`src/rtl/arm7tdmi_mmu.sv`:
```
// MMU for the ARM7TDMI data port. It has a fully-associative, ASID-tagged TLB, an ARMv4
// section/coarse-page table walker, domain/AP permission checking and statistics counters.
module arm7tdmi_mmu #(
  parameter int TLB_ENTRIES = 32,
  parameter int ADDR_WIDTH  = 32
) (
  input  logic                  clk,
  input  logic                  rst_n,
  input  logic [ADDR_WIDTH-1:0] cpu_vaddr,
  input  logic                  cpu_req,
  input  logic                  cpu_write,
  input  logic [1:0]            cpu_size,
  input  logic [31:0]           cpu_wdata,
  output logic [31:0]           cpu_rdata,
  output logic                  cpu_ready,
  output logic                  cpu_abort,
  output logic [ADDR_WIDTH-1:0] mem_paddr,
  output logic                  mem_req,
  output logic                  mem_write,
  output logic [1:0]            mem_size,
  output logic [31:0]           mem_wdata,
  input  logic [31:0]           mem_rdata,
  input  logic                  mem_ready,
  input  logic                  mem_abort,
  input  logic [31:0]           ttb_base,
  input  logic                  mmu_enable,
  input  logic                  cache_enable,
  input  logic [3:0]            domain_access,
  input  logic [7:0]            current_asid,
  input  logic                  tlb_flush_all,
  input  logic                  tlb_flush_entry,
  input  logic [31:0]           tlb_flush_addr,
  input  logic                  tlb_flush_asid,
  input  logic [7:0]            tlb_flush_asid_val,
  input  logic                  tlb_flush_global,
  output logic [31:0]           tlb_hits,
  output logic [31:0]           tlb_misses,
  output logic [31:0]           page_faults,
  output logic [31:0]           asid_switches,
  output logic                  mmu_busy
);
  localparam int IDX_W = (TLB_ENTRIES > 1) ? $clog2(TLB_ENTRIES) : 1;

  typedef enum logic [2:0] {
    IDLE       = 3'd0,
    TLB_LOOKUP = 3'd1,
    L1_FETCH   = 3'd2,
    L2_FETCH   = 3'd3,
    MEM_ACCESS = 3'd4,
    DONE       = 3'd5
  } state_t;

  state_t state, next_state;

  logic [ADDR_WIDTH-1:0] r_va, r_pa, r_paddr_hold;
  logic                  r_write;
  logic [1:0]            r_size;
  logic [31:0]           r_wdata;
  logic                  r_phase;
  logic [31:0]           r_l1_addr, r_l1_pte, r_l2_addr, r_l2_pte;
  logic [31:0]           r_cpu_rdata;
  logic                  r_cpu_ready, r_cpu_abort;
  logic [31:0]           r_hits, r_misses, r_faults, r_asid_sw;
  logic [7:0]            r_prev_asid;
  logic [IDX_W-1:0]      r_rr;

  logic                  r_tlb_valid  [TLB_ENTRIES];
  logic                  r_tlb_global [TLB_ENTRIES];
  logic                  r_tlb_sec    [TLB_ENTRIES];
  logic [7:0]            r_tlb_asid   [TLB_ENTRIES];
  logic [19:0]           r_tlb_tag    [TLB_ENTRIES];
  logic [19:0]           r_tlb_pbase  [TLB_ENTRIES];
  logic                  r_tlb_dom    [TLB_ENTRIES];
  logic [1:0]            r_tlb_ap     [TLB_ENTRIES];

  logic                  w_hit;
  logic [IDX_W-1:0]      w_hit_idx;
  logic [TLB_ENTRIES-1:0] w_kill;
  logic                  w_any_flush, w_fill_ok;
  logic                  w_phase_next, w_mem_req, w_mem_write;
  logic [1:0]            w_mem_size;
  logic [ADDR_WIDTH-1:0] w_mem_addr, w_next_pa;
  logic [31:0]           w_l1_addr, w_l2_addr;
  logic                  w_load_pa, w_fill, w_fill_sec, w_fill_dom;
  logic [1:0]            w_fill_ap;
  logic                  w_fault, w_cnt_hit, w_cnt_miss, w_acc_done, w_l1_cap, w_l2_cap;
  logic                  w_unused;

  // Only domains 0..1 exist, so bit 0 of the descriptor domain selects the DACR pair.
  function automatic logic perm_fault(input logic dom, input logic [1:0] ap,
                                      input logic wr, input logic [3:0] dacr);
    logic [1:0] acc;
    acc = dom ? dacr[3:2] : dacr[1:0];
    case (acc)
      2'b11:   return 1'b0;
      2'b01:   return (ap == 2'b00) || ((ap == 2'b10) && wr);
      default: return 1'b1;
    endcase
  endfunction

  assign w_l1_addr = {ttb_base[31:14], r_va[31:20], 2'b00};
  assign w_l2_addr = {r_l1_pte[31:10], r_va[19:12], 2'b00};

  // First matching entry wins; section entries ignore the low 8 tag bits.
  always_comb begin
    w_hit     = 1'b0;
    w_hit_idx = '0;
    for (int i = 0; i < TLB_ENTRIES; i++) begin
      if (!w_hit && r_tlb_valid[i] &&
          (r_tlb_global[i] || (r_tlb_asid[i] == current_asid)) &&
          (r_tlb_tag[i][19:8] == r_va[31:20]) &&
          (r_tlb_sec[i] || (r_tlb_tag[i][7:0] == r_va[19:12]))) begin
        w_hit     = 1'b1;
        w_hit_idx = IDX_W'(i);
      end
    end
  end

  always_comb begin
    w_kill = '0;
    for (int i = 0; i < TLB_ENTRIES; i++) begin
      w_kill[i] = tlb_flush_all ||
                  (tlb_flush_entry && (r_tlb_tag[i][19:8] == tlb_flush_addr[31:20]) &&
                   (r_tlb_sec[i] || (r_tlb_tag[i][7:0] == tlb_flush_addr[19:12]))) ||
                  (tlb_flush_asid && !r_tlb_global[i] && (r_tlb_asid[i] == tlb_flush_asid_val)) ||
                  (tlb_flush_global && r_tlb_global[i]);
    end
  end

  assign w_any_flush = tlb_flush_all | tlb_flush_entry | tlb_flush_asid | tlb_flush_global;
  assign w_fill_ok   = w_fill & ~w_any_flush;

  always_ff @(posedge clk or negedge rst_n) begin
    if (!rst_n) state <= IDLE;
    else        state <= next_state;
  end

  always_comb begin
    next_state   = state;
    w_phase_next = 1'b0;
    w_mem_req    = 1'b0;
    w_mem_write  = 1'b0;
    w_mem_size   = 2'b10;
    w_mem_addr   = r_pa;
    w_load_pa    = 1'b0;
    w_next_pa    = r_pa;
    w_fill       = 1'b0;
    w_fill_sec   = 1'b0;
    w_fill_dom   = 1'b0;
    w_fill_ap    = 2'b00;
    w_fault      = 1'b0;
    w_cnt_hit    = 1'b0;
    w_cnt_miss   = 1'b0;
    w_acc_done   = 1'b0;
    w_l1_cap     = 1'b0;
    w_l2_cap     = 1'b0;
    case (state)
      IDLE: begin
        if (cpu_req) begin
          w_load_pa  = 1'b1;
          w_next_pa  = cpu_vaddr;
          next_state = mmu_enable ? TLB_LOOKUP : MEM_ACCESS;
        end
      end
      TLB_LOOKUP: begin
        if (w_hit) begin
          w_cnt_hit = 1'b1;
          if (perm_fault(r_tlb_dom[w_hit_idx], r_tlb_ap[w_hit_idx], r_write, domain_access)) begin
            w_fault    = 1'b1;
            next_state = DONE;
          end else begin
            w_load_pa  = 1'b1;
            w_next_pa  = r_tlb_sec[w_hit_idx] ? {r_tlb_pbase[w_hit_idx][19:8], r_va[19:0]}
                                              : {r_tlb_pbase[w_hit_idx], r_va[11:0]};
            next_state = MEM_ACCESS;
          end
        end else begin
          w_cnt_miss = 1'b1;
          next_state = L1_FETCH;
        end
      end
      L1_FETCH: begin
        w_mem_addr = w_l1_addr;
        if (!r_phase) begin
          w_mem_req    = 1'b1;
          w_phase_next = 1'b1;
        end else if (mem_abort) begin
          w_fault    = 1'b1;
          next_state = DONE;
        end else if (mem_ready) begin
          w_l1_cap = 1'b1;
          case (mem_rdata[1:0])
            2'b10: begin
              w_fill     = 1'b1;
              w_fill_sec = 1'b1;
              w_fill_dom = mem_rdata[5];
              w_fill_ap  = mem_rdata[11:10];
              if (perm_fault(mem_rdata[5], mem_rdata[11:10], r_write, domain_access)) begin
                w_fault    = 1'b1;
                next_state = DONE;
              end else begin
                w_load_pa  = 1'b1;
                w_next_pa  = {mem_rdata[31:20], r_va[19:0]};
                next_state = MEM_ACCESS;
              end
            end
            2'b01:   next_state = L2_FETCH;
            default: begin
              w_fault    = 1'b1;
              next_state = DONE;
            end
          endcase
        end else begin
          w_phase_next = 1'b1;
        end
      end
      L2_FETCH: begin
        w_mem_addr = w_l2_addr;
        if (!r_phase) begin
          w_mem_req    = 1'b1;
          w_phase_next = 1'b1;
        end else if (mem_abort) begin
          w_fault    = 1'b1;
          next_state = DONE;
        end else if (mem_ready) begin
          w_l2_cap = 1'b1;
          if (mem_rdata[1:0] == 2'b10) begin
            w_fill     = 1'b1;
            w_fill_dom = r_l1_pte[5];
            w_fill_ap  = mem_rdata[5:4];
            if (perm_fault(r_l1_pte[5], mem_rdata[5:4], r_write, domain_access)) begin
              w_fault    = 1'b1;
              next_state = DONE;
            end else begin
              w_load_pa  = 1'b1;
              w_next_pa  = {mem_rdata[31:12], r_va[11:0]};
              next_state = MEM_ACCESS;
            end
          end else begin
            w_fault    = 1'b1;
            next_state = DONE;
          end
        end else begin
          w_phase_next = 1'b1;
        end
      end
      MEM_ACCESS: begin
        if (!r_phase) begin
          w_mem_req    = 1'b1;
          w_mem_write  = r_write;
          w_mem_size   = r_size;
          w_phase_next = 1'b1;
        end else if (mem_ready || mem_abort) begin
          w_acc_done = 1'b1;
          next_state = DONE;
        end else begin
          w_phase_next = 1'b1;
        end
      end
      DONE: begin
        if (!cpu_req) next_state = IDLE;
      end
      default: next_state = IDLE;
    endcase
  end

  // Control, status and counters
  always_ff @(posedge clk or negedge rst_n) begin
    if (!rst_n) begin
      r_phase     <= 1'b0;
      r_cpu_ready <= 1'b0;
      r_cpu_abort <= 1'b0;
      r_cpu_rdata <= '0;
      r_hits      <= '0;
      r_misses    <= '0;
      r_faults    <= '0;
      r_asid_sw   <= '0;
      r_prev_asid <= '0;
    end else begin
      r_phase     <= w_phase_next;
      r_prev_asid <= current_asid;
      if (current_asid != r_prev_asid) r_asid_sw <= r_asid_sw + 32'd1;
      if (w_cnt_hit)  r_hits   <= r_hits + 32'd1;
      if (w_cnt_miss) r_misses <= r_misses + 32'd1;
      if (w_fault) begin
        r_faults    <= r_faults + 32'd1;
        r_cpu_abort <= 1'b1;
      end
      if (w_acc_done) begin
        if (mem_abort) r_cpu_abort <= 1'b1;
        else           r_cpu_ready <= 1'b1;
        if (!r_write && !mem_abort) r_cpu_rdata <= mem_rdata;
      end
      if (state == DONE && !cpu_req) begin
        r_cpu_ready <= 1'b0;
        r_cpu_abort <= 1'b0;
      end
    end
  end

  // TLB valid bits and replacement pointer; a fill coinciding with any flush is dropped
  always_ff @(posedge clk or negedge rst_n) begin
    if (!rst_n) begin
      r_rr <= '0;
      for (int i = 0; i < TLB_ENTRIES; i++) r_tlb_valid[i] <= 1'b0;
    end else begin
      for (int i = 0; i < TLB_ENTRIES; i++) begin
        if (w_kill[i])                             r_tlb_valid[i] <= 1'b0;
        else if (w_fill_ok && r_rr == IDX_W'(i))   r_tlb_valid[i] <= 1'b1;
      end
      if (w_fill_ok) r_rr <= (r_rr == IDX_W'(TLB_ENTRIES - 1)) ? '0 : r_rr + IDX_W'(1);
    end
  end

  always_ff @(posedge clk) begin
    if (w_fill_ok) begin
      r_tlb_global[r_rr] <= (current_asid == 8'd0);
      r_tlb_sec[r_rr]    <= w_fill_sec;
      r_tlb_asid[r_rr]   <= current_asid;
      r_tlb_tag[r_rr]    <= r_va[31:12];
      r_tlb_pbase[r_rr]  <= mem_rdata[31:12];
      r_tlb_dom[r_rr]    <= w_fill_dom;
      r_tlb_ap[r_rr]     <= w_fill_ap;
    end
  end

  // Request latch and walk registers
  always_ff @(posedge clk) begin
    if (state == IDLE && cpu_req) begin
      r_va    <= cpu_vaddr;
      r_write <= cpu_write;
      r_size  <= cpu_size;
      r_wdata <= cpu_wdata;
    end
    if (w_load_pa) r_pa <= w_next_pa;
    if (w_mem_req) r_paddr_hold <= w_mem_addr;
    if (state == L1_FETCH && !r_phase) r_l1_addr <= w_l1_addr;
    if (state == L2_FETCH && !r_phase) r_l2_addr <= w_l2_addr;
    if (w_l1_cap) r_l1_pte <= mem_rdata;
    if (w_l2_cap) r_l2_pte <= mem_rdata;
  end

  assign cpu_rdata     = r_cpu_rdata;
  assign cpu_ready     = r_cpu_ready;
  assign cpu_abort     = r_cpu_abort;
  assign mem_paddr     = w_mem_req ? w_mem_addr : r_paddr_hold;
  assign mem_req       = w_mem_req;
  assign mem_write     = w_mem_write;
  assign mem_size      = w_mem_size;
  assign mem_wdata     = r_wdata;
  assign tlb_hits      = r_hits;
  assign tlb_misses    = r_misses;
  assign page_faults   = r_faults;
  assign asid_switches = r_asid_sw;
  assign mmu_busy      = (state != IDLE);

  assign w_unused = ^{cache_enable, ttb_base[13:0], tlb_flush_addr[11:0], r_l1_addr, r_l2_addr,
                      r_l2_pte, r_l1_pte[9:6], r_l1_pte[4:0]};
endmodule

```
`config.mk`:
```
export PLATFORM = ihp-sg13g2
export DESIGN_NAME = arm7tdmi_mmu
export DESIGN_NICKNAME = d
export VERILOG_FILES = /design/src/rtl/arm7tdmi_mmu.sv
export SDC_FILE = /design/constraint.sdc
export NUM_CORES = 2
export LEC_CHECK = 0
export ABC_AREA = 0
export BUFFER_PORTS_ARGS = -buffer_cell sg13g2_buf_4
export CAP_MARGIN = 0
export CORE_AREA = 20 20 1086 823
export DETAILED_ROUTE_END_ITERATION = 8
export DIE_AREA = 0 0 1106 843
export GPL_TIMING_DRIVEN = 1
export PLACE_DENSITY = 0.43
export SYNTH_ARGS = -nofsm -noshare
export SYNTH_HDL_FRONTEND = slang
export SYNTH_SLANG_ARGS = --single-unit
```
`constraint.sdc`:
```
create_clock -name clk -period 4.3 [get_ports clk]
set_input_delay 0.645 -clock clk [delete_from_list [all_inputs] [get_ports clk]]
set_output_delay 0.645 -clock clk [all_outputs]
set_load 0.005 [all_outputs]
```
* After elaboration in Yosys (flattened, before gate mapping)
Memory sizes are Yosys's and may differ from the RTL's.
Cells that the tools add are included.
** Cells by class
- Add/sub/neg operators :: 5
- $mul :: 0
- Div/mod/pow operators :: 0
- Order comparisons :: 0
- Equality and inequality tests :: 259
- Shift-type cells :: 0
- Muxes and demuxes :: 264
- Bitwise operators :: 5
- Reduce and logical (&&, ||, !) cells :: 634
** Operator list (number)
- $eq 8x8->1 :: 128
- $eq 12x12->1 :: 64
- $mux 32 :: 14
- $logic_and 1x1->1 :: 325
- $logic_or 1x1->1 :: 196
- $mux 1 :: 179
- $mux 5 :: 30
- $add 32x1->32 const B :: 4
- $pmux 32 s4 :: 1
- $eq 5x5->1 const B :: 16
- $logic_not 1->1 :: 66
- $reduce_bool 2->1 :: 33
- $pmux 32 s2 :: 1
- $eq 5x4->1 const B :: 8
- $mux 3 :: 13
- $ne 2x2->1 const B :: 16
- $mux 2 :: 14
- $eq 5x3->1 const B :: 4
- $mux 20 :: 1
- $pmux 3 s6 :: 1
- $reduce_and 15->1 :: 1
- $eq 2x2->1 const B :: 7
- $pmux 1 s2 :: 6
- $eq 5x2->1 const B :: 2
- 26 further kinds :: 37
** Storage, ports and cells
- Register bits after elaboration :: 374
- Bits in latches :: 0
- RAM bits :: 1696
- Bits in read-only memories :: 0
- Input port bits :: 194
- Output and inout port bits :: 231
- Memories kept :: 7
** Memory list
- r_tlb_pbase :: words 32, width 20, read ports 1, clocked after Yosys merged registers in 0, write ports 1, line 72 : logic [19:0] r_tlb_pbase [TLB_ENTRIES];
- r_tlb_tag :: words 32, width 20, read ports 32, clocked after Yosys merged registers in 0, write ports 1, line 71 : logic [19:0] r_tlb_tag [TLB_ENTRIES];
- r_tlb_asid :: words 32, width 8, read ports 32, clocked after Yosys merged registers in 0, write ports 1, line 70 : logic [7:0] r_tlb_asid [TLB_ENTRIES];
- r_tlb_ap :: words 32, width 2, read ports 1, clocked after Yosys merged registers in 0, write ports 1, line 74 : logic [1:0] r_tlb_ap [TLB_ENTRIES];
- r_tlb_dom :: words 32, width 1, read ports 1, clocked after Yosys merged registers in 0, write ports 1, line 73 : logic r_tlb_dom [TLB_ENTRIES];
- r_tlb_global :: words 32, width 1, read ports 32, clocked after Yosys merged registers in 0, write ports 1, line 68 : logic r_tlb_global [TLB_ENTRIES];
- 1 more memories

* Depth between registers and ports, before layout
An unclocked memory read counts as a cell.
- Depth after elaboration :: 207
- Gate-level depth with buffers :: 31
- Mapped depth without buffers :: 17

* Least setup slack after synthesis
Ideal clock, no wire load.
- Kind :: input port to flip-flop
- Start :: input port current_asid[1]
- End :: register r_asid_sw[31] (netlist: asid_switches[31])
- Setup time :: 0.122 ns
- Data arrival time :: 3.985 ns
- Data required time :: 4.178 ns
- Setup slack :: 0.193 ns
- Stages on the path :: 30
- Path through :: buf_16 -> buf_16 -> buf_16 -> buf_16 -> xnor2_1 -> nand4_1 -> nor2_1 -> nor2b_1 -> and3_1 -> buf_2 -> and3_1 -> buf_4 -> and4_2 -> buf_4 -> and4_2 -> buf_4 -> and4_2 -> buf_4 -> and4_2 -> buf_4 -> and4_2 -> buf_4 -> and4_2 -> buf_4 -> and4_2 -> and2_1 -> buf_4 -> and4_1 -> nand2_1 -> xnor2_1
** RTL lines
- start, declared :: line 29 : input logic [7:0] current_asid,
- end signal, assigned :: line 282 : if (current_asid != r_prev_asid) r_asid_sw <= r_asid_sw + 32'd1;
- end, declared :: line 63 : logic [31:0] r_hits, r_misses, r_faults, r_asid_sw;

* Worst setup path in the final report
- Start :: register r_va[17]
- End :: register r_faults[30] (netlist: page_faults[30])
** Between the ends
- Longest elaborated chain between the ends :: 200
- Elaborated cells on any way between the ends :: 298
- Those cells by class :: 35 x eq/ne; 70 x mux; 191 x reduce/logical; 2 x memory
** RTL lines
- start, declared :: line 55 : logic [ADDR_WIDTH-1:0] r_va, r_pa, r_paddr_hold;
- start signal, assigned :: line 330 : r_va <= cpu_vaddr;
- $eq 8x8->1 :: line 112 : (r_tlb_sec[i] || (r_tlb_tag[i][7:0] == r_va[19:12]))) begin
- $logic_or 1x1->1 :: line 112
- $logic_and 1x1->1 :: line 111 : (r_tlb_tag[i][19:8] == r_va[31:20]) &&
- $mux 1 :: line 109 : if (!w_hit && r_tlb_valid[i] &&
- $logic_not 1->1 :: line 109
- $logic_and 1x1->1 (2 in series) :: line 109
- $logic_and 1x1->1 :: line 110 : (r_tlb_global[i] || (r_tlb_asid[i] == current_asid)) &&
- $logic_and 1x1->1 :: line 111
- [183 not listed]
- $logic_and 1x1->1 :: line 96 : 2'b01: return (ap == 2'b00) || ((ap == 2'b10) && wr);
- $logic_or 1x1->1 :: line 96
- $pmux 1 s2 :: line 94 : case (acc)
- $mux 1 :: line 166 : if (w_hit) begin
- $mux 1 :: line 157 : case (state)
- $mux 1 :: line 168 : if (perm_fault(r_tlb_dom[w_hit_idx], r_tlb_ap[w_hit_idx], r_write, domain_access)) begin
- $mux 1 (*) :: line 166
- $pmux 1 s3 (*) :: line 157
- end signal, assigned :: line 286 : r_faults <= r_faults + 32'd1;
- end, declared :: line 63
Every way passes the cells marked *; elsewhere a longest branch is shown, timed or not. The select of a mux whose other input is x is not followed.
A chain may end at the register's enable or synchronous reset.

==> run_results.csv <==
group,metric,value,unit
synth,synth_ff_type,"dfrbpq_1",
layout,final_cells,13022,
synth,synthCells,9729,
clock_network,cts_sinks,2061,
flow_run,drv_cap,0,
timing,rsz0062_at_grt,"true",
layout,final_cell_mix,"dfrbpq_1 (2049), mux2_1 (1914), tiehi (1850)",
global_route,grt_pass1_vias,82997,
timing,hold_violations,0,
clock_network,htree_num_levels,6,
timing,fin_setup_tns,0,ns
synth,ys_ff_latch,2061,
clock_network,clk_latency,0.54,ns
pwr,pwr-share-seq,49.4,%
clock_network,numCtsBuffers,327,
global_route,grt_first_pass_wirelength,784000,um
timing,layout_setup_ws,0.169,ns
global_route,grt_antenna_before_repair,12,
pwr,p_comb_share,17.1,%
global_route,grt_overflow,0,
setup_path,arrival,4.53,ns
pwr,power_density,227,nW/um^2
synth,yosys_warnings,1,
setup_path,r2r_cells,27,
die,rows,211,
pwr,internal_power,43400,uW
timing,drv_slew,0,
min_path,hold_end,"r_prev_asid[6]$_DFF_PN0_",
timing,fin_crit_sh,96.1,%
synth,synth_top_cell_area_share,49.5,%
die,n_tap_cell,0,
setup_path,endpoint_kind,"flop",
routing,drt_iter0_drc,2978,
synth,synth_cell_type_count,40,
die,dieArea,932000,um^2
layout,mostFrequentLayoutCell,"dfrbpq_1",
setup_path,r2r-start,"r_va[17]$_DFFE_PP_",
synth,ys_top_cells_by_area,"dfrbpq_1 (49%), mux2_1 (17%), xor2_1 (10%)",
setup_path,critical_path_class,"flop to flop",
setup_path,reg2reg_slack,0.17,ns
placement,dp_hpwl,455000,um
status,status,"finished, violations left",
timing,skew,0.0380,ns
routing,wirelength,580000,um
clock_network,clock-root-buffer,"buf_16",
timing,period_minus_slack,4.13,ns
routing,ant_nets,0,
global_route,grt_max_degree,17,
global_route,track_usage,7.71,%
min_path,min_from,"current_asid[6]",
timing,drv_fanout,8,
timing,worstMarginPinSlew,0.942,ns
synth,yosysSeqAreaShare,49.5,%
setup_path,r2r-end,"page_faults[30]$_DFFE_PN0P_",
pwr,leakage,39.2,uW
routing,wl_per_cell,44.5,um
placement,place_ws,-0.509,ns
die,die_y,843,um
routing,via_per_inst,5.83,
die,fp.dieW,1110,um
timing,setup_viol_count_final,0,
synth,syn_area_per_cell,21.0,um^2
synth,synth_top_cell_by_area,"dfrbpq_1",
setup_path,worstPathRequired,4.70,ns
synth,synth_area,204000,um^2
routing,drtPass1Iterations,5,
routing,drc_errors,0,
layout,fillCellCount,55773,
placement,port-buffer-count,397,
clock_network,clkTransAtPathRegs,0.02,ns
setup_path,crit_path_start_kind,"flop",
status,violations,"fanout limit",
layout,drive_gt1_share,11.9,%
pwr,peakVddDrop,9740,uV
timing,holdWs,0.275,ns
die,core_area,850000,um^2
min_path,min_path_type,"input pin to flop",
layout,area_growth,20.6,%
setup_path,path_max_fanout,8,
timing,slew_headroom,62.4,%
placement,dpl.cell_count,12618,
die,initial_core_util,24.0,%
die,pin_count,425,
placement,gp_congestion,0.466,
timing,fmax,242,MHz
layout,fin_nets,13178,
pwr,p_sw_share,22.4,%
clock_network,cts_tree,"built",
pwr,switching_power,12600,uW
pwr,clkPwrFrac,33.5,%
min_path,hold_depth,1,
clock_network,cts_buffer_depth,4,
routing,vias,75912,
[critical path, cell delays in order (launching register included)]
cell	delay [ns]
dfrbpq_1	0.24
buf_8	0.14
buf_8	0.12
buf_2	0.18
xor2_1	0.15
nor4_1	0.06
a21oi_1	0.23
or3_1	0.15
and4_2	0.24
nand4_1	0.15
buf_4	0.13
nor2_2	0.12
buf_2	0.11
a22oi_1	0.12
buf_8	0.15
buf_8	0.09
mux2_1	0.12
mux2_1	0.16
a22oi_1	0.18
nand2_1	0.09
a221oi_1	0.20
buf_2	0.15
nand3_1	0.12
a21oi_2	0.15
buf_8	0.13
buf_16	0.08
nand4_1	0.13
xnor2_1	0.12
[worst max-delay path by stage]
| stage | end | cells past startpoint | startpoint |
|---|---|---|---|
| 2_1_floorplan | asid_switches[31]$_DFFE_PN0P_ | 30 | current_asid[1] |
| 5_1_grt | page_faults[30]$_DFFE_PN0P_ | 25 | r_va[12]$_DFFE_PP_ |
| 3_3_place_gp | r_pa[23]$_DFFE_PP_ | 27 | current_asid[6] |
| 6_report | page_faults[30]$_DFFE_PN0P_ | 27 | r_va[17]$_DFFE_PP_ |
| 4_1_cts | r_pa[16]$_DFFE_PP_ | 27 | r_va[29]$_DFFE_PP_ |
| 3_5_place_dp | r_pa[15]$_DFFE_PP_ | 26 | current_asid[6] |
[synthesized netlist by cell type, types with 61 or more instances]
library cell and instances:
dfrbpq_1 2061, mux2_1 1914, xor2_1 1414, buf_1 801
nand2_1 564, xnor2_1 515, o21ai_1 511, nor4_1 348
nand4_1 174, a21oi_1 166, nor3_1 131, nand3_1 123
nor2_1 86, inv_1 85, and2_1 82, buf_8 79
buf_16 74, mux4_1 72, nand2b_1 69, a221oi_1 61
[cell type report]
class,count,area [um^2],share of cell area (%)
Inverter,85,464,0.189
Tie cell,1850,13400,5.45
Antenna cell,9,49.0,0.0199
Sequential cell,2061,101000,41.0
Multi-Input combinational cell,6521,90700,36.8
Clock buffer,358,16200,6.59
Timing Repair Buffer,2138,24300,9.88
[sequential cells by signal, indices dropped and copies added, names as in the netlist, 32 cells and up]
register       flops
r_va              32
page_faults       32
mem_wdata         32
r_tlb_valid       32
tlb_hits          32
r_tlb_dom         32
r_pa              32
r_tlb_ap          64
r_tlb_global      32
cpu_rdata         32
tlb_misses        32
asid_switches     32
r_tlb_sec         32
r_tlb_asid       256
r_paddr_hold      32
r_tlb_tag        640
r_tlb_pbase      640
[per-layer routing]
metal / track usage, % / wire length (um) / vias to the layer above
Metal5: 0 / 0 / -
Metal4: 0.0356 / 4900 / 0
Metal3: 15.2 / 307000 / 579
Metal2: 15.6 / 268000 / 35473
Metal1: - / - / 39860
[cell families after synthesis]
group | Yosys count | synth area share, %
and+or+nand+nor | 1785 | 8.22
muxes | 1986 | 18.4
buffers and inverters | 1146 | 6.26
xor gates and xnor gates | 1929 | 13.7
DFF | 2061 | 49.5
other | 1 | 0.00356
AOI/OAI and AO/OA | 821 | 3.94
[power by group through the flow]
stage	combinational, uW	clock (uW)	sequential [uW]
6_report	9570	18700	27700
5_1_grt	10400	19600	27800
4_1_cts	9430	18900	27700
3_5_place_dp	9350	0	27900
3_3_place_gp	9390	0	27900
2_1_floorplan	6040	0	27600
[timing repair]
item | CTS | global route
gates cloned | 0 | 0
hold buffers | 0 | 0
pin swaps | 12 | 60
setup buffers | 5 | 33
gates resized for setup | 40 | 121
setup endpoints to repair | 62 | 65
[through the flow]
| stage | utilization [%] | instance area, um^2 | total power (uW) |
|---|---|---|---|
| 6_report | 29.0 | 246000 | 56000 |
| 5_1_grt | 29.0 | 246000 | 57800 |
| 4_1_cts | 28.8 | 245000 | 56000 |
| 3_5_place_dp | 26.9 | 229000 | 37300 |
| 3_3_place_gp | 26.9 | 229000 | 37300 |
| 2_1_floorplan | - | 217000 | 33700 |
Note: power is estimated with default switching activity, not from simulation.
